## config.mk

```make
export PLATFORM = asap7
export DESIGN_NAME = ram_set_ctrl_flat
export DESIGN_NICKNAME = d
export VERILOG_FILES = /design/src/rtl/ram_set_ctrl_pkg.sv /design/src/rtl/ram_set_ctrl_if.sv /design/src/rtl/ram_set_ctrl_rr_arbiter.sv /design/src/rtl/ram_set_ctrl.sv /design/src/flat_wrapper.sv
export SDC_FILE = /design/constraint.sdc
export NUM_CORES = 1
export LEC_CHECK = 0
export ABC_AREA = 1
export BUFFER_PORTS_ARGS = -buffer_cell BUFx4_ASAP7_75t_R
export CORE_MARGIN = 2.5
export CORE_UTILIZATION = 45
export CORNER = WC
export CTS_CLUSTER_DIAMETER = 15
export DETAILED_ROUTE_END_ITERATION = 10
export PLACE_DENSITY = 0.79
export SLEW_MARGIN = 40
export SYNTH_ARGS = -nofsm -noshare
export SYNTH_HDL_FRONTEND = slang
export SYNTH_SLANG_ARGS = --single-unit
```

## constraint.sdc

```tcl
# times in ps, capacitances in fF
create_clock -name clk -period 1200 [get_ports clk]
set_input_delay 60 -clock clk [delete_from_list [all_inputs] [get_ports clk]]
set_output_delay 60 -clock clk [all_outputs]
set_load 1 [all_outputs]
```

## src/rtl/ram_set_ctrl_pkg.sv

```systemverilog
// Shared constants and helpers for the ram_set_ctrl flow controller.
// Optional watermark ports are enabled with RAM_SET_CTRL_WATERMARK_EN.
package ram_set_ctrl_pkg;

    localparam int OBUF_DEPTH    = 2;
    localparam int REQ_IDX_W     = 3;   // wide enough for up to 8 requesters
    localparam int RAM_DEPTH_DEF = 16;

    function automatic int lvl_w(input int depth);
        return $clog2(depth) + 1;
    endfunction

    localparam int LVL_W = lvl_w(RAM_DEPTH_DEF);

endpackage

```

## src/rtl/ram_set_ctrl_if.sv

```systemverilog
// Requester, RAM-port and consumer signals of ram_set_ctrl bundled in one interface.
// slave = controller side, master = the surrounding requesters/RAM/consumer.
interface ram_set_ctrl_if #(
    parameter int NUM_REQ   = 4,
    parameter int RAM_WIDTH = 32
);
    logic [NUM_REQ-1:0]           req_valid;
    logic [NUM_REQ*RAM_WIDTH-1:0] req_data;
    logic [NUM_REQ-1:0]           req_ready;
    logic                         ram_wr_en;
    logic [RAM_WIDTH-1:0]         ram_data_in;
    logic                         ram_rd_en;
    logic [RAM_WIDTH-1:0]         ram_data_out;
    logic                         out_valid;
    logic [RAM_WIDTH-1:0]         out_data;
    logic                         out_ready;
    logic                         full;
    logic                         empty;

    modport slave (
        input  req_valid, req_data, ram_data_out, out_ready,
        output req_ready, ram_wr_en, ram_data_in, ram_rd_en,
               out_valid, out_data, full, empty
    );

    modport master (
        output req_valid, req_data, ram_data_out, out_ready,
        input  req_ready, ram_wr_en, ram_data_in, ram_rd_en,
               out_valid, out_data, full, empty
    );
endinterface

```

## src/rtl/ram_set_ctrl_rr_arbiter.sv

```systemverilog
// Round-robin arbiter: grants the first active request at or after rr_ptr,
// and moves rr_ptr just past the winner only when a grant is issued.
module rr_arbiter
    import ram_set_ctrl_pkg::*;
#(
    parameter int NUM_REQ = 4
) (
    input  logic                 clk,
    input  logic                 rst,
    input  logic [NUM_REQ-1:0]   req,
    input  logic                 en,
    output logic [NUM_REQ-1:0]   gnt,
    output logic [REQ_IDX_W-1:0] gnt_idx
);
    localparam logic [REQ_IDX_W:0] N_EXT = (REQ_IDX_W+1)'(NUM_REQ);

    logic [REQ_IDX_W-1:0] rr_ptr_reg, rr_ptr_next;
    logic [REQ_IDX_W-1:0] cand_idx [NUM_REQ];
    logic [NUM_REQ-1:0]   cand_hit;
    logic                 found;

    // Candidate gi is the requester gi places after rr_ptr, wrapped mod NUM_REQ.
    genvar gi;
    generate
        for (gi = 0; gi < NUM_REQ; gi++) begin : g_cand
            logic [REQ_IDX_W:0] sum;
            assign sum          = {1'b0, rr_ptr_reg} + (REQ_IDX_W+1)'(gi);
            assign cand_idx[gi] = (sum >= N_EXT) ? REQ_IDX_W'(sum - N_EXT) : REQ_IDX_W'(sum);
            assign cand_hit[gi] = |(req & (NUM_REQ'(1) << cand_idx[gi]));
        end
    endgenerate

    always_comb begin
        found   = 1'b0;
        gnt_idx = '0;
        for (int k = 0; k < NUM_REQ; k++) begin
            if (en && !found && cand_hit[k]) begin
                found   = 1'b1;
                gnt_idx = cand_idx[k];
            end
        end
        gnt = found ? (NUM_REQ'(1) << gnt_idx) : '0;
    end

    always_comb begin
        rr_ptr_next = rr_ptr_reg;
        if (found) begin
            rr_ptr_next = (gnt_idx == REQ_IDX_W'(NUM_REQ - 1)) ? '0 : gnt_idx + REQ_IDX_W'(1);
        end
    end

    always_ff @(posedge clk) begin
        if (rst) rr_ptr_reg <= '0;
        else     rr_ptr_reg <= rr_ptr_next;
    end

endmodule

```

## src/rtl/ram_set_ctrl.sv

```systemverilog
// Flow controller in front of dual_port_ram_set: write arbitration, read pacing
// and a 2-entry output buffer. Optional RAM_SET_CTRL_WATERMARK_EN adds level/hwm ports.
module ram_set_ctrl
    import ram_set_ctrl_pkg::*;
#(
    parameter int NUM_REQ   = 4,
    parameter int RAM_WIDTH = 32,
    parameter int RAM_DEPTH = 16
) (
    input  logic                     clk,
    input  logic                     rst,
    ram_set_ctrl_if.slave            bus
`ifdef RAM_SET_CTRL_WATERMARK_EN
    ,
    output logic [$clog2(RAM_DEPTH):0] level_o,
    output logic [$clog2(RAM_DEPTH):0] hwm_o,
    input  logic                       hwm_clr
`endif
);
    localparam int LW  = lvl_w(RAM_DEPTH);
    localparam int OCW = $clog2(OBUF_DEPTH + 1);
    localparam int OPW = $clog2(OBUF_DEPTH);
    localparam logic [LW-1:0] LVL_FULL = LW'(RAM_DEPTH);

    logic [NUM_REQ-1:0]   gnt;
    logic [REQ_IDX_W-1:0] gnt_idx;
    logic                 full, empty, wr, rd, pop, push;
    logic [LW-1:0]        level_reg, level_next;
    logic                 inflight_reg;
    logic [RAM_WIDTH-1:0] obuf_reg [OBUF_DEPTH];
    logic [OPW-1:0]       head_reg, tail;
    logic [OCW-1:0]       cnt_reg, cnt_next;
    logic [OCW:0]         occ;

    assign full  = (level_reg == LVL_FULL);
    assign empty = (level_reg == '0);

    rr_arbiter #(.NUM_REQ(NUM_REQ)) u_arb (
        .clk     (clk),
        .rst     (rst),
        .req     (bus.req_valid),
        .en      (!full),
        .gnt     (gnt),
        .gnt_idx (gnt_idx)
    );

    assign wr              = |gnt;
    assign bus.req_ready   = gnt;
    assign bus.ram_wr_en   = wr;
    assign bus.ram_data_in = bus.req_data[gnt_idx*RAM_WIDTH +: RAM_WIDTH];

    // Read only when the buffer can absorb the word after everything already in flight.
    assign pop  = bus.out_valid & bus.out_ready;
    assign occ  = {1'b0, cnt_reg} + (OCW+1)'(inflight_reg) - (OCW+1)'(pop);
    assign rd   = !empty && (occ < (OCW+1)'(2));
    assign push = inflight_reg;

    assign tail       = head_reg + OPW'(cnt_reg);
    assign cnt_next   = cnt_reg + OCW'(push) - OCW'(pop);
    assign level_next = level_reg + LW'(wr) - LW'(rd);

    assign bus.ram_rd_en = rd;
    assign bus.out_valid = (cnt_reg != '0);
    assign bus.out_data  = obuf_reg[head_reg];
    assign bus.full      = full;
    assign bus.empty     = empty;

    always_ff @(posedge clk) begin
        if (rst) begin
            level_reg    <= '0;
            inflight_reg <= 1'b0;
            head_reg     <= '0;
            cnt_reg      <= '0;
            for (int k = 0; k < OBUF_DEPTH; k++) obuf_reg[k] <= '0;
        end else begin
            level_reg    <= level_next;
            inflight_reg <= rd;
            cnt_reg      <= cnt_next;
            if (pop)  head_reg       <= head_reg + OPW'(1);
            if (push) obuf_reg[tail] <= bus.ram_data_out;
        end
    end

`ifdef RAM_SET_CTRL_WATERMARK_EN
    logic [LW-1:0] hwm_reg;

    always_ff @(posedge clk) begin
        if (rst)                      hwm_reg <= '0;
        else if (hwm_clr)             hwm_reg <= level_reg;
        else if (level_reg > hwm_reg) hwm_reg <= level_reg;
    end

    assign level_o = level_reg;
    assign hwm_o   = hwm_reg;
`endif

endmodule

```

## src/flat_wrapper.sv

```systemverilog
// flat-port wrapper written by rule: the top's interface ports become plain ports
module ram_set_ctrl_flat import ram_set_ctrl_pkg::*;
#(
    parameter int NUM_REQ   = 4,
    parameter int RAM_WIDTH = 32,
    parameter int RAM_DEPTH = 16
)
  (clk, rst, bus_req_valid, bus_req_data, bus_ram_data_out, bus_out_ready, bus_req_ready, bus_ram_wr_en, bus_ram_data_in, bus_ram_rd_en, bus_out_valid, bus_out_data, bus_full, bus_empty);
  ram_set_ctrl_if #(.NUM_REQ(NUM_REQ), .RAM_WIDTH(RAM_WIDTH)) bus_i ();
  input  logic clk;
  input  logic rst;
  input wire logic [$bits(bus_i.req_valid)-1:0] bus_req_valid;
  input wire logic [$bits(bus_i.req_data)-1:0] bus_req_data;
  input wire logic [$bits(bus_i.ram_data_out)-1:0] bus_ram_data_out;
  input wire logic [$bits(bus_i.out_ready)-1:0] bus_out_ready;
  output wire logic [$bits(bus_i.req_ready)-1:0] bus_req_ready;
  output wire logic [$bits(bus_i.ram_wr_en)-1:0] bus_ram_wr_en;
  output wire logic [$bits(bus_i.ram_data_in)-1:0] bus_ram_data_in;
  output wire logic [$bits(bus_i.ram_rd_en)-1:0] bus_ram_rd_en;
  output wire logic [$bits(bus_i.out_valid)-1:0] bus_out_valid;
  output wire logic [$bits(bus_i.out_data)-1:0] bus_out_data;
  output wire logic [$bits(bus_i.full)-1:0] bus_full;
  output wire logic [$bits(bus_i.empty)-1:0] bus_empty;
  assign bus_i.req_valid = bus_req_valid;
  assign bus_i.req_data = bus_req_data;
  assign bus_i.ram_data_out = bus_ram_data_out;
  assign bus_i.out_ready = bus_out_ready;
  assign bus_req_ready = bus_i.req_ready;
  assign bus_ram_wr_en = bus_i.ram_wr_en;
  assign bus_ram_data_in = bus_i.ram_data_in;
  assign bus_ram_rd_en = bus_i.ram_rd_en;
  assign bus_out_valid = bus_i.out_valid;
  assign bus_out_data = bus_i.out_data;
  assign bus_full = bus_i.full;
  assign bus_empty = bus_i.empty;
  ram_set_ctrl #(.NUM_REQ(NUM_REQ), .RAM_WIDTH(RAM_WIDTH), .RAM_DEPTH(RAM_DEPTH)) u_core (.clk(clk), .rst(rst), .bus(bus_i));
endmodule
```

### Yosys cells after proc, flatten, opt, wreduce, memory -nomap -nowiden

Memories as Yosys holds them, arrays and structs flattened. A register that Yosys moved wholly into a read port is not among the register bits.
Cells that the tools add are included.

* memories kept: 1
* logic and storage cells: 85
* register bits: 12
* bits in writable memories: 64

Memory list
* u_core.obuf_reg: depth 2, bits a word 32, rd ports 1, clocked after memory_dff 1, write ports 2, RTL line ram_set_ctrl.sv:30 `logic [RAM_WIDTH-1:0] obuf_reg [OBUF_DEPTH];`

* magnitude comparators: 5
* shifts and indexed selects: 6
* $add $sub $neg: 16
* bitwise gates (word level): 5
* equal/unequal tests: 2
* reduce and logical (&&, ||, !) cells: 21
* muxes and demuxes: 24

Operators with widths (count)
* variable part select 128 x 9 -> 32 bit: 1
* 2-to-1 mux 32 bit: 1
* OR reduction 32 bit: 1
* 2-to-1 mux 3 bit: 9
* OR reduction 4 bit: 5
* left shift 1 x 3 -> 4 bit, first input constant: 5
* bitwise AND 4 bit: 4
* 2-to-1 mux 1 bit: 13
* >= comparator 4 x 3 -> 1 bit, second input constant: 3
* subtractor 3 bit, second input constant: 4
* adder 3 x 2 -> 4 bit, second input constant: 2
* logical AND 1 bit: 8
* adder 5 x 1 -> 5 bit: 1
* equality test 5 bit, second input constant: 1
* zero test 1 bit: 5
* zero test 5 bit: 1
* subtractor 5 x 1 -> 5 bit: 1
* adder 3 x 1 -> 4 bit, second input constant: 1
* 2-to-1 mux 4 bit: 1
* adder 2 x 1 -> 3 bit: 1
* adder 3 x 1 -> 3 bit, second input constant: 1
* equality test 3 x 2 -> 1 bit, second input constant: 1
* >= comparator 3 bit, second input constant: 1
* less-than comparator 3 x 2 -> 1 bit, second input constant: 1
* other kinds (7): 7

### Longest topological paths before layout

Gate-level depths: netlist (run 1).

* word-level depth: 24
* depth in mapped cells: 16

### Cells and area by module

Synthesis (run 1) repeated with hierarchy kept, for this count alone.

* cell total of the unflattened synthesis: 627
* area, all modules: 76.253 um^2

By module, submodules not included
* ram_set_ctrl: cells an instance 544, area each 65.566 um^2, sequential area each 21.578 um^2, instances 1
* rr_arbiter: cells an instance 83, area each 10.687 um^2, sequential area each 0.583 um^2, instances 1

### Least setup slack after synthesis (run 1)

No wires, ideal clock.

* path kind: register -> register
* from: reg u_core.level_reg[1]
* to: reg u_core.level_reg[4]
* path slack: 562.8 ps
* stages on the path, launching flop included: 15
* clock period less this slack: 637.2 ps
* path buffers: 1
* setup time: 30.0 ps
* arrival time: 607.2 ps
* path through: DFFHQNx1 -> BUFx3 -> NAND3x2 -> NOR3x2 -> AO21x1 -> NAND2x2 -> XOR2x2 -> NAND2x1 -> INVx1 -> FAx1 -> INVx1 -> NAND2x1 -> AOI22x1 -> XOR2x2 -> NOR2x1

* longest elaborated chain between the ends: 21
* elaborated cells on any way between the ends: 28
* those cells by class: add/sub: 2; eq/ne: 1; shift: 1; mux: 9; reduce/logical: 15

Ends and longest elaborated chain
* start: declaration: RTL line ram_set_ctrl.sv:28 `logic [LW-1:0] level_reg, level_next;`
* start signal: assignment: RTL line ram_set_ctrl.sv:76 `level_reg <= level_next;`
* equality test 5 bit (*): RTL line ram_set_ctrl.sv:35 `assign full = (level_reg == LVL_FULL);`
* net bus_full: RTL line flat_wrapper.sv:22 `output wire logic [$bits(bus_i.full)-1:0] bus_full;`
* zero test 1 bit (*): RTL line ram_set_ctrl.sv:42 `.en (!full),`
* logical AND 1 bit: RTL line ram_set_ctrl_rr_arbiter.sv:37 `if (en && !found && cand_hit[k]) begin`
* 2-to-1 mux 1 bit: RTL line ram_set_ctrl_rr_arbiter.sv:37
* zero test 1 bit: RTL line ram_set_ctrl_rr_arbiter.sv:37
* logical AND 1 bit (2 in a row): RTL line ram_set_ctrl_rr_arbiter.sv:37
* 2-to-1 mux 1 bit: RTL line ram_set_ctrl_rr_arbiter.sv:37
* [... 5 more ...]
* logical AND 1 bit (2 in a row): RTL line ram_set_ctrl_rr_arbiter.sv:37
* 2-to-1 mux 3 bit: RTL line ram_set_ctrl_rr_arbiter.sv:37
* left shift 1 x 3 -> 4 bit: RTL line ram_set_ctrl_rr_arbiter.sv:42 `gnt = found ? (NUM_REQ'(1) << gnt_idx) : '0;`
* 2-to-1 mux 4 bit (*): RTL line ram_set_ctrl_rr_arbiter.sv:42
* OR reduction 4 bit (*): RTL line ram_set_ctrl.sv:47 `assign wr = |gnt;`
* net bus_ram_wr_en: RTL line flat_wrapper.sv:17 `output wire logic [$bits(bus_i.ram_wr_en)-1:0] bus_ram_wr_en;`
* adder 5 x 1 -> 5 bit (*): RTL line ram_set_ctrl.sv:60 `assign level_next = level_reg + LW'(wr) - LW'(rd);`
* subtractor 5 x 1 -> 5 bit (*): RTL line ram_set_ctrl.sv:60

Mark *: on every way through the listed nets, which the timed path passes. The rest lies on a longest branch.
A chain may end at the register's enable or synchronous reset.

### Worst setup path in the final report (run 1)

* from: reg u_core.u_arb.rr_ptr_reg[0]
* to: out bus_ram_data_in[9]

* longest elaborated chain between the ends: 20
* elaborated cells on any way between the ends: 45
* those cells by class: add/sub: 7; order compare: 4; shift: 5; mux: 11; bitwise: 4; reduce/logical: 14

Ends and longest elaborated chain
* start: declaration: RTL line ram_set_ctrl_rr_arbiter.sv:17 `logic [REQ_IDX_W-1:0] rr_ptr_reg, rr_ptr_next;`
* start signal: assignment: RTL line ram_set_ctrl_rr_arbiter.sv:54 `else rr_ptr_reg <= rr_ptr_next;`
* parallel branches: the longest is 18 deep, another holds adder 3 x 1 -> 4 bit
* 2-to-1 mux 3 bit (*): RTL line ram_set_ctrl_rr_arbiter.sv:37
* variable part select 128 x 9 -> 32 bit (*): RTL line ram_set_ctrl.sv:50 `assign bus.ram_data_in = bus.req_data[gnt_idx*RAM_WIDTH +: RAM_WIDTH];`
* end: declaration: RTL line flat_wrapper.sv:18 `output wire logic [$bits(bus_i.ram_data_in)-1:0] bus_ram_data_in;`

Mark *: on every way between the ends.

==> impl_metrics.sql, run 1 <==
INSERT INTO impl_metrics (metric_group, metric, value, unit) VALUES
('timing', 'setup_viol', '0', ''),
('floorplan', 'die_h', '18.6', 'µm'),
('layout', 'antennaDiodeCount', '0', ''),
('floorplan', 'core_area', '179', 'µm²'),
('worst_setup_path', 'critPathLaunchType', 'register', ''),
('timing', 'period_share', '81.5', '%'),
('logic_synthesis', 'yosys.area.top_type_share', '26.6', '%'),
('detailed_routing', 'route.m3.wl', '826', 'µm'),
('cts', 'cts_max_level', '3', ''),
('pwr', 'cellLeakagePower', '1420', 'nW'),
('timing', 'slew-limit-headroom', '47.4', '%'),
('timing', 'final.setup.tns', '0', 'ps'),
('cts', 'clock-sinks', '76', ''),
('floorplan', 'dieWidth', '18.6', 'µm'),
('timing', 'drv_slew', '0', ''),
('layout', 'layout.cells.most_common', 'BUFx4', ''),
('worst_hold_path', 'timing.hold.worst_path_depth', '2', ''),
('logic_synthesis', 'synthesis.yosys.warnings', '1', ''),
('worst_hold_path', 'worst_min_path_class', 'input pin to register', ''),
('timing', 'fin_worst_skew', '6.44', 'ps'),
('timing', 'hold_viol_final', '0', ''),
('global_routing', 'vias_in_the_first_global_route', '6329', ''),
('logic_synthesis', 'synth.yosys.seq_area_share', '26.6', '%'),
('logic_synthesis', 'synth.cell_area', '83.4', 'µm²'),
('cts', 'tritoncts.num_buffers', '9', ''),
('detailed_routing', 'detail_route.first_pass.iterations', '4', ''),
('layout', 'num-nets-final', '1064', ''),
('layout', 'postLayoutCellArea', '109', 'µm²'),
('layout', 'layout.cells.most_common_list', 'BUFx4 (250), INVx1 (86), DFFHQNx1 (73)', ''),
('detailed_routing', 'postRouteWirelength', '2.34', 'mm'),
('logic_synthesis', 'net_count_after_synthesis', '851', ''),
('worst_setup_path', 'path_max_fanout', '27', ''),
('cts', 'clockBufferDepth', '2', ''),
('outcome', 'result_of_the_run', 'finished clean', ''),
('layout', 'layout.filler_cells', '1002', ''),
('layout', 'flow.area_growth_from_synthesis', '30.2', '%'),
('floorplan', 'fp-row-count', '49', ''),
('worst_setup_path', 'critPathRequiredTime', '1140', 'ps'),
('floorplan', 'num_io_pins', '240', ''),
('logic_synthesis', 'synth.avg_cell_area', '0.122', 'µm²'),
('worst_setup_path', 'critical-path-max-stage-delay', '144', 'ps'),
('worst_setup_path', 'critical-path-slowest-cell', 'DFFHQNx2', ''),
('worst_setup_path', 'critPathArrivalTime', '918', 'ps'),
('pwr', 'cellPowerDensity', '5300', 'mW/mm²'),
('layout', 'largest_reg_flops', '64', ''),
('global_routing', 'grt_overflow', '0', ''),
('cts', 'cts.clk_slew.worst_paths', '39', 'ps'),
('layout', 'register_area', '22.2', 'µm²'),
('logic_synthesis', 'synth.top_cells.by_area', 'DFFHQNx1 (27%), AO22x1 (10%), OAI21x1 (9.5%), OA21x2 (8.3%), AND2x2 (6.6%)', ''),
('placement', 'placed_cell_area', '106', 'µm²'),
('global_routing', 'global_route_wire_length_before_repair', '3.47', 'mm'),
('timing', 'worst_pin_slew', '168', 'ps'),
('detailed_routing', 'route.vias.total', '6529', ''),
('layout', 'post-route-util', '60.5', '%'),
('cts', 'cts-root-buf', 'BUFx4', ''),
('placement', 'place.port_buffers', '239', ''),
('cts', 'cts_repair_resize_count', '0', ''),
('layout', 'final_cells', '998', ''),
('pwr', 'peakVddDrop', '1.95', 'mV'),
('floorplan', 'floorplan.initialDensity', '46.5', '%'),
('cts', 'clk-insertion-delay-late', '93', 'ps'),
('flow_run', 'maxCapViolations', '0', ''),
('detailed_routing', 'wl_m4', '327', 'µm'),
('detailed_routing', 'detail_route.drc_violations', '0', ''),
('placement', 'dpl_hpwl', '1.92', 'mm'),
('logic_synthesis', 'synth_area_leader_cell', 'DFFHQNx1', ''),
('layout', 'multi_input_gate_area', '50.9', 'µm²'),
('floorplan', 'fp.dieArea', '346', 'µm²'),
('cts', 'tritoncts', 'built', ''),
('logic_synthesis', 'number_of_different_library_cells_in_the_post_synthesis_netlist', '33', ''),
('placement', 'gp_congestion', '0.551', '');
==> cells by family after synthesis <==
logic type / share of synthesized area (%)
AND/OR/NAND/NOR: 25.6
XOR/XNOR: 1.15
adder cells (fa/ha/maj): 0.245
flip-flops: 26.6
AO/OA/AOI/OAI: 34.1
buffers and inverters: 12.3
==> through the flow <==
step                hold slack (ps)  setup WS (ps)
floorplan                      73.7            563
global placement               94.0            254
detailed placement             94.6            330
CTS                           0.625            218
global route                   1.35            180
finish                         9.17            222
==> layer usage <==
| metal | vias to the layer above | share of wire (%) | track usage (%) |
|---|---|---|---|
| M1 | 2672 | - | - |
| M2 | 3257 | 32 | 14.8 |
| M3 | 398 | 35 | 12.0 |
| M4 | 200 | 14 | 5.35 |
| M5 | 2 | 19 | 8.50 |
| M6 | 0 | 0 | 0 |
| M7 | - | 0 | 0 |
==> area by class of cell <==
cell class | instances | share of cell area [%]
inverters | 92 | 3.95
repair buffers | 254 | 24.1
flip-flops and latches | 76 | 20.5
clock buffers | 12 | 1.63
well taps | 98 | 2.63
multi-input cells | 463 | 46.9
clock inverters | 3 | 0.269
==> final timing paths <==
kind / startpoint / endpoint / slack [ps]
hold / removal: bus_ram_data_out[24] / u_core.obuf_reg[1][24] / 9
hold reg to reg: u_core.obuf_reg[0][9] / u_core.obuf_reg[0][9] / 94
setup reg to reg: u_core.u_arb.rr_ptr_reg[1] / u_core.level_reg[4] / 490
setup / recovery: u_core.u_arb.rr_ptr_reg[0] / bus_ram_data_in[9] / 222
==> power by group <==
group	switching, mW	internal (mW)	total (mW)
logic	0.212	0.216	0.429
clock network	0.0215	0.0238	0.0453
registers	0.0151	0.0854	0.101
==> timing repair <==
action / in CTS / in global routing
hold buffers: 0 / 1
setup buffers: 0 / 0
hold endpoints to repair: 0 / 2
==> worst max-delay path, delay by kind of cell, from the launching register on <==
kind | cells | cell delay (ps)
compound gates | 1 | 19
buf+inv | 5 | 204
flops | 1 | 144
simple gates | 10 | 445
==> synthesized netlist by cell type <==
master,count
XNOR2x2,1
AND2x4,5
NAND3x2,1
NAND3x1,9
AO31x2,1
OAI21x1,68
AO21x1,36
BUFx12f,9
OR3x1,3
NAND2x2,30
OA21x2,68
NOR3x1,1
NOR2x1,54
AND2x2,63
AOI21x1,11
NOR2x2,4
AOI211x1,1
INVx1,86
XOR2x2,5
NOR3x2,1
AOI22x1,2
DFFHQNx1,76
AND4x1,2
BUFx2,26
OR2x2,1
BUFx3,13
INVx8,2
INVx2,4
NAND2x1,26
AND3x1,5
AO22x1,64
BUFx6f,4
FAx1,1
(Power assumes the default switching activity.)
==> run 2, diff against run 1 <==
- clock period: 1200 -> 980 ps (I/O delays scaled with it)
==> impl_metrics.sql, run 2 (synthesis gave the netlist of run 1 again) <==
INSERT INTO impl_metrics (metric_group, metric, value, unit) VALUES
('floorplan', 'core_area', '179', 'µm²'),
('worst_setup_path', 'end_kind', 'output pin', ''),
('cts', 'cts_repair_resize_count', '0', ''),
('timing', 'hold_viol_final', '0', ''),
('detailed_routing', 'detail_route.drc_violations', '0', ''),
('timing', 'period_share', '89.8', '%'),
('floorplan', 'dieWidth', '18.6', 'µm'),
('global_routing', 'grt_overflow', '0', ''),
('layout', 'postLayoutCellArea', '112', 'µm²'),
('timing', 'final.min_clock_period', '880', 'ps'),
('timing', 'slew-limit-headroom', '42.9', '%'),
('placement', 'dpl_hpwl', '1.93', 'mm'),
('timing', 'final.setup.worst_slack', '99.9', 'ps'),
('layout', 'layout.filler_cells', '962', ''),
('placement', 'place_ws', '216', 'ps'),
('worst_setup_path', 'path_max_fanout', '30', ''),
('floorplan', 'fp-row-count', '49', ''),
('worst_setup_path', 'critPathArrivalTime', '831', 'ps'),
('pwr', 'cellLeakagePower', '1460', 'nW'),
('cts', 'tritoncts', 'built', ''),
('worst_hold_path', 'worst_min_path_class', 'input pin to register', ''),
('layout', 'layout.cells.most_common_list', 'BUFx4 (251), INVx1 (86), DFFHQNx1 (74)', ''),
('global_routing', 'maximum_number_of_pins_on_one_net_before_global_route_repair', '65', ''),
('cts', 'cts-root-buf', 'BUFx4', ''),
('worst_setup_path', 'worstPathCellList', 'BUFx2, NAND3x1, NAND2x1, NOR2x2, AO31x2, INVx2, NOR2x2, NAND2x1, AND2x2, BUFx4, OAI21x1, NAND2x2, BUFx4', ''),
('floorplan', 'die_h', '18.6', 'µm'),
('layout', 'layout.cells.most_common', 'BUFx4', ''),
('global_routing', 'grt_use_total', '8.16', '%'),
('timing', 'grt_setup_unrepaired', 'false', ''),
('cts', 'cts_max_level', '3', ''),
('timing', 'final.setup.tns', '0', 'ps'),
('detailed_routing', 'ant_nets', '0', ''),
('worst_setup_path', 'critPathRequiredTime', '931', 'ps'),
('layout', 'post-route-util', '62.2', '%'),
('global_routing', 'global_route_wire_length_before_repair', '3.56', 'mm'),
('worst_setup_path', 'critical-path-slowest-cell', 'DFFHQNx1', ''),
('worst_setup_path', 'timing_worst_setup_path_type', 'register to output pin', ''),
('layout', 'register_area', '22.2', 'µm²'),
('layout', 'num-nets-final', '1098', ''),
('cts', 'clockBufferDepth', '2', ''),
('layout', 'final_layout_size_suffix_gt1_share', '52.6', '%'),
('timing', 'setup_viol', '0', ''),
('layout', 'flow.area_growth_from_synthesis', '33.9', '%'),
('detailed_routing', 'detail_route.first_pass.iterations', '4', ''),
('cts', 'cts.clk_slew.worst_paths', '39', 'ps'),
('floorplan', 'num_io_pins', '240', ''),
('timing', 'fmaxAchievable', '1.14', 'GHz'),
('placement', 'placed_cell_area', '106', 'µm²'),
('pwr', 'cellPowerDensity', '6340', 'mW/mm²'),
('cts', 'clock-sinks', '76', ''),
('floorplan', 'fp.dieArea', '346', 'µm²'),
('timing', 'fin_worst_skew', '5.93', 'ps'),
('worst_setup_path', 'critPathLaunchType', 'register', ''),
('pwr', 'peakVddDrop', '3.34', 'mV'),
('detailed_routing', 'drt_iter0_drc', '118', ''),
('floorplan', 'floorplan.initialDensity', '46.5', '%'),
('timing', 'worst_pin_slew', '183', 'ps'),
('flow_run', 'maxCapViolations', '0', ''),
('detailed_routing', 'wl_m4', '357', 'µm'),
('detailed_routing', 'postRouteWirelength', '2.37', 'mm'),
('layout', 'multi_input_gate_area', '50.9', 'µm²'),
('placement', 'gp_congestion', '0.568', ''),
('worst_setup_path', 'critical-path-max-stage-delay', '138', 'ps'),
('detailed_routing', 'route.vias.total', '6664', ''),
('timing', 'drv_slew', '0', ''),
('global_routing', 'vias_in_the_first_global_route', '6498', ''),
('detailed_routing', 'route.layer.m2.wl', '715', 'µm'),
('layout', 'largest_reg_flops', '64', ''),
('detailed_routing', 'avgRoutedWirePerCell', '2.29', 'µm'),
('layout', 'antennaDiodeCount', '0', ''),
('detailed_routing', 'route.m3.wl', '889', 'µm'),
('placement', 'place.port_buffers', '239', ''),
('outcome', 'result_of_the_run', 'finished clean', ''),
('cts', 'clk-insertion-delay-late', '92', 'ps'),
('cts', 'tritoncts.num_buffers', '9', ''),
('detailed_routing', 'vias_per_cell', '6.45', '');
-- run 2: changes by cell type in the layout (fill, tap and decap cells not counted) --
cell / change
BUFx2: +34
BUFx10: -1
BUFx4: +1
BUFx3: -3
DFFHQNx2: -1
INVx3: +1
BUFx12: +2
BUFx6f: -2
CKINVDCx5p33: +1
BUFx12f: +1
BUFx4f: +1
DFFHQNx1: +1
-- run 2: layer usage --
metal	track usage (%)	part of all wire, %	vias to the layer above
M1	-	-	2741
M2	14.8	30	3312
M3	12.8	38	409
M4	6.12	15	202
M5	7.56	17	0
M6	0	0	0
M7	0	0	-
-- run 2: final timing paths --
kind                                                 start                     end  slack [ps]  cells past startpoint
worst max-delay path            u_core.u_arb.rr_ptr_reg[1]     bus_ram_data_in[24]         100                     13
worst min-delay path                                   rst     u_core.level_reg[3]          16                      3
worst max register to register  u_core.u_arb.rr_ptr_reg[1]     u_core.level_reg[4]         262                     15
worst min register to register      u_core.obuf_reg[0][13]  u_core.obuf_reg[0][13]          94                      2
-- run 2: critical path: cells and delay by family (launching register included) --
kind	cells	cell delay (ps)
and+or+nand+nor	7	233
buffers and inverters	4	246
DFF	1	138
AOI/OAI and AO/OA	2	93
-- run 2: layout make-up --
| type | instances | share of cell area, % |
|---|---|---|
| flip-flops and latches | 76 | 19.9 |
| multi-input cells | 463 | 45.6 |
| inverters | 92 | 3.84 |
| clock inverters | 5 | 0.614 |
| clock buffers | 11 | 1.32 |
| repair buffers | 288 | 26.1 |
| well taps | 98 | 2.56 |
-- run 2: what timing repair did --
action                    CTS  global route
hold buffers               33             0
setup buffers               0             0
hold endpoints to repair   70             0
-- run 2: power by group --
part,internal (mW),leakage [nW],switching [mW]
clock,0.0248,34.5,0.0273
combinational,0.271,1230,0.264
sequential,0.104,201,0.0144
total,0.400,1460,0.306
-- run 2: through the flow --
step | power [mW] | hold slack (ps) | std cells
after floorplan | 0.549 | 62.7 | 683
after global placement | 0.649 | 94.2 | 978
after detailed placement | 0.652 | 95.1 | 980
after CTS | 0.705 | 13.2 | 1029
after global routing | 0.741 | 13.9 | 1033
final | 0.708 | 15.5 | 1033
==> run 3, diff against run 2 <==
- CORE_UTILIZATION: 45 -> 52
- PLACE_DENSITY: 0.79 -> 0.88
- RECOVER_POWER: default -> 25
- clock period: 980 -> 910 ps (I/O delays scaled with it)
==> impl_metrics.sql, run 3 (synthesis gave the netlist of run 1 again) <==
INSERT INTO impl_metrics (metric_group, metric, value, unit) VALUES
('global_routing', 'global_route_wire_length_before_repair', '3.56', 'mm'),
('floorplan', 'die_h', '17.7', 'µm'),
('worst_setup_path', 'rr_endpoint', 'u_core.level_reg[4]', ''),
('global_routing', 'grt_util_m2', '16.8', '%'),
('placement', 'place.port_buffers', '239', ''),
('pwr', 'cellLeakagePower', '1460', 'nW'),
('detailed_routing', 'avgRoutedWirePerCell', '2.32', 'µm'),
('pwr', 'cell_internal_pwr', '0.436', 'mW'),
('timing', 'fin_worst_skew', '6.06', 'ps'),
('layout', 'final_cells', '1028', ''),
('detailed_routing', 'postRouteWirelength', '2.38', 'mm'),
('timing', 'drv_slew', '0', ''),
('worst_setup_path', 'crit_top_cell', 'NAND2x1', ''),
('timing', 'final.min_clock_period', '868', 'ps'),
('worst_setup_path', 'critical-path-slowest-cell', 'DFFHQNx1', ''),
('worst_setup_path', 'worstPathCellList', 'BUFx2, NAND2x1, AOI21x1, NOR2x1, AO31x2, INVx2, NOR2x2, NAND2x1, AND2x2, BUFx3, BUFx12, BUFx10, OAI21x1, NAND2x2, BUFx4', ''),
('worst_setup_path', 'critical-path-max-stage-delay', '138', 'ps'),
('worst_setup_path', 'critPathArrivalTime', '823', 'ps'),
('placement', 'dp.cells', '977', ''),
('worst_hold_path', 'timing.hold.worst_path_depth', '3', ''),
('layout', 'flow.area_growth_from_synthesis', '33.5', '%'),
('worst_setup_path', 'path_buf_inv', '6', ''),
('cts', 'cts-root-buf', 'BUFx4', ''),
('layout', 'num-nets-final', '1099', ''),
('timing', 'final.setup.tns', '0', 'ps'),
('cts', 'clock-sinks', '76', ''),
('global_routing', 'grt_overflow', '0', ''),
('layout', 'final_layout_size_suffix_gt1_share', '52.4', '%'),
('pwr', 'pwr-share-clk', '8.4', '%'),
('cts', 'clk-insertion-delay-late', '93', 'ps'),
('layout', 'largest_reg_flops', '64', ''),
('floorplan', 'core_area', '156', 'µm²'),
('floorplan', 'floorplan.initialDensity', '53.3', '%'),
('global_routing', 'grt_use_total', '9.14', '%'),
('pwr', 'sequential_fraction_of_design_power', '16.6', '%'),
('timing', 'worst_pin_slew', '192', 'ps'),
('global_routing', 'maximum_number_of_pins_on_one_net_before_global_route_repair', '65', ''),
('global_routing', 'vias_in_the_first_global_route', '6563', ''),
('detailed_routing', 'ant_nets', '0', ''),
('worst_setup_path', 'cells_on_worst_reg2reg_path', '14', ''),
('cts', 'cts_max_level', '3', ''),
('timing', 'setup_viol', '0', ''),
('worst_setup_path', 'path_max_fanout', '12', ''),
('pwr', 'peakVddDrop', '2.72', 'mV'),
('detailed_routing', 'drt_iter0_drc', '189', ''),
('pwr', 'fraction_of_power_spent_switching_nets', '43.1', '%'),
('timing', 'grt_setup_unrepaired', 'false', ''),
('pwr', 'power_switching', '0.331', 'mW'),
('worst_hold_path', 'worst_min_path_class', 'input pin to register', ''),
('detailed_routing', 'route.vias.total', '6850', ''),
('outcome', 'result_of_the_run', 'finished clean', ''),
('timing', 'fmaxAchievable', '1.15', 'GHz'),
('global_routing', 'grt_util_m4', '6.88', '%'),
('cts', 'postCtsSetupRepairBufs', '0', ''),
('placement', 'gp_congestion', '0.570', ''),
('cts', 'clockBufferDepth', '2', ''),
('pwr', 'pwr-share-comb', '74.9', '%'),
('layout', 'layout.cells.most_common', 'BUFx4', ''),
('flow_run', 'maxCapViolations', '0', ''),
('floorplan', 'fp-row-count', '46', ''),
('timing', 'slew-limit-headroom', '40.0', '%'),
('global_routing', 'groute.layer.m3.usage', '15.4', '%'),
('floorplan', 'fp.dieArea', '312', 'µm²'),
('layout', 'post-route-util', '71.2', '%'),
('detailed_routing', 'vias_per_cell', '6.66', ''),
('pwr', 'cellPowerDensity', '6900', 'mW/mm²'),
('timing', 'whs', '12.1', 'ps'),
('worst_setup_path', 'cp_top_family', 'buffers and inverters', ''),
('layout', 'layout.cells.most_common_list', 'BUFx4 (250), INVx1 (86), DFFHQNx1 (76)', ''),
('worst_hold_path', 'hold_end', 'u_core.u_arb.rr_ptr_reg[0]', ''),
('worst_setup_path', 'end_kind', 'output pin', ''),
('worst_setup_path', 'critPathRequiredTime', '865', 'ps'),
('worst_setup_path', 'critPathLaunchType', 'register', ''),
('worst_hold_path', 'hold_path.startpoint', 'rst', ''),
('worst_setup_path', 'timing_worst_setup_path_type', 'register to output pin', ''),
('layout', 'antennaDiodeCount', '0', ''),
('timing', 'period_share', '95.4', '%'),
('global_routing', 'global_route.peak_usage_layer', 'M2', ''),
('floorplan', 'num_io_pins', '240', ''),
('timing', 'hold_viol_final', '0', ''),
('cts', 'tritoncts.num_buffers', '9', ''),
('detailed_routing', 'detail_route.drc_violations', '0', ''),
('placement', 'dpl_hpwl', '1.94', 'mm'),
('cts', 'tritoncts', 'built', ''),
('cts', 'cts.clk_slew.worst_paths', '39', 'ps'),
('worst_setup_path', 'critical_path.reg2reg.startpoint', 'u_core.u_arb.rr_ptr_reg[0]', ''),
('floorplan', 'dieWidth', '17.7', 'µm'),
('worst_setup_path', 'regToRegSetupSlack', '199', 'ps'),
('detailed_routing', 'detail_route.first_pass.iterations', '4', '');
run 3: repair_timing:
action	CTS	global route
endpoints found under the hold margin	70	0
hold buffers	33	0
resized for setup	0	0
run 3: metal layers:
metal  routed length [µm]  up-vias
M1                      -     2744
M7                      0        -
M3                    959      474
M4                    372      184
M6                      0        0
M2                    737     3446
M5                    312        2
run 3: power by group through the flow:
stage | clock, mW | combinational, mW | sequential (mW)
4_1_cts | 0.0656 | 0.580 | 0.129
6_report | 0.0648 | 0.576 | 0.128
2_1_floorplan | 0 | 0.465 | 0.126
3_5_place_dp | 0 | 0.576 | 0.132
3_3_place_gp | 0 | 0.560 | 0.136
5_1_grt | 0.0676 | 0.605 | 0.129
run 3: final cells by class:
class	count	area (µm²)
Fill cell	789	45.0
Timing Repair Buffer	289	28.9
Tap cell	92	2.68
Sequential cell	76	22.2
Clock buffer	12	1.91
Clock inverter	4	0.612
Multi-Input combinational cell	463	50.8
Inverter	92	4.29
run 3: how the worst max path moves through the flow:
stage,startpoint,to,slack [ps],cells past startpoint
floorplan,u_core.level_reg[1],u_core.level_reg[4],273,14
finish,u_core.u_arb.rr_ptr_reg[0],bus_ram_data_in[28],42,15
CTS,u_core.u_arb.rr_ptr_reg[0],bus_ram_data_in[20],43,15
global placement,u_core.u_arb.rr_ptr_reg[0],bus_ram_data_in[20],160,13
global route,u_core.u_arb.rr_ptr_reg[0],bus_ram_data_in[20],8,15
detailed placement,u_core.u_arb.rr_ptr_reg[0],bus_ram_data_in[28],153,15
run 3: through the flow:
step                      setup WS, ps  area (µm²)  power [mW]
after floorplan                    273        83.4       0.591
after global placement             160         105       0.697
after detailed placement           153         106       0.708
after CTS                         42.7         111       0.774
after global routing              7.78         111       0.801
final                             41.9         111       0.768
run 3: worst register-to-register path: stages (launching register included):
cell      delay [ps]
DFFHQNx1         138
BUFx2             73
NAND2x1           26
AO21x1            34
AO21x1            53
NAND2x2           53
XOR2x2            55
NAND2x1           21
INVx1             22
FAx1              55
INVx1             43
NAND2x1           31
AOI22x1           20
XOR2x2            47
NOR2x1            17
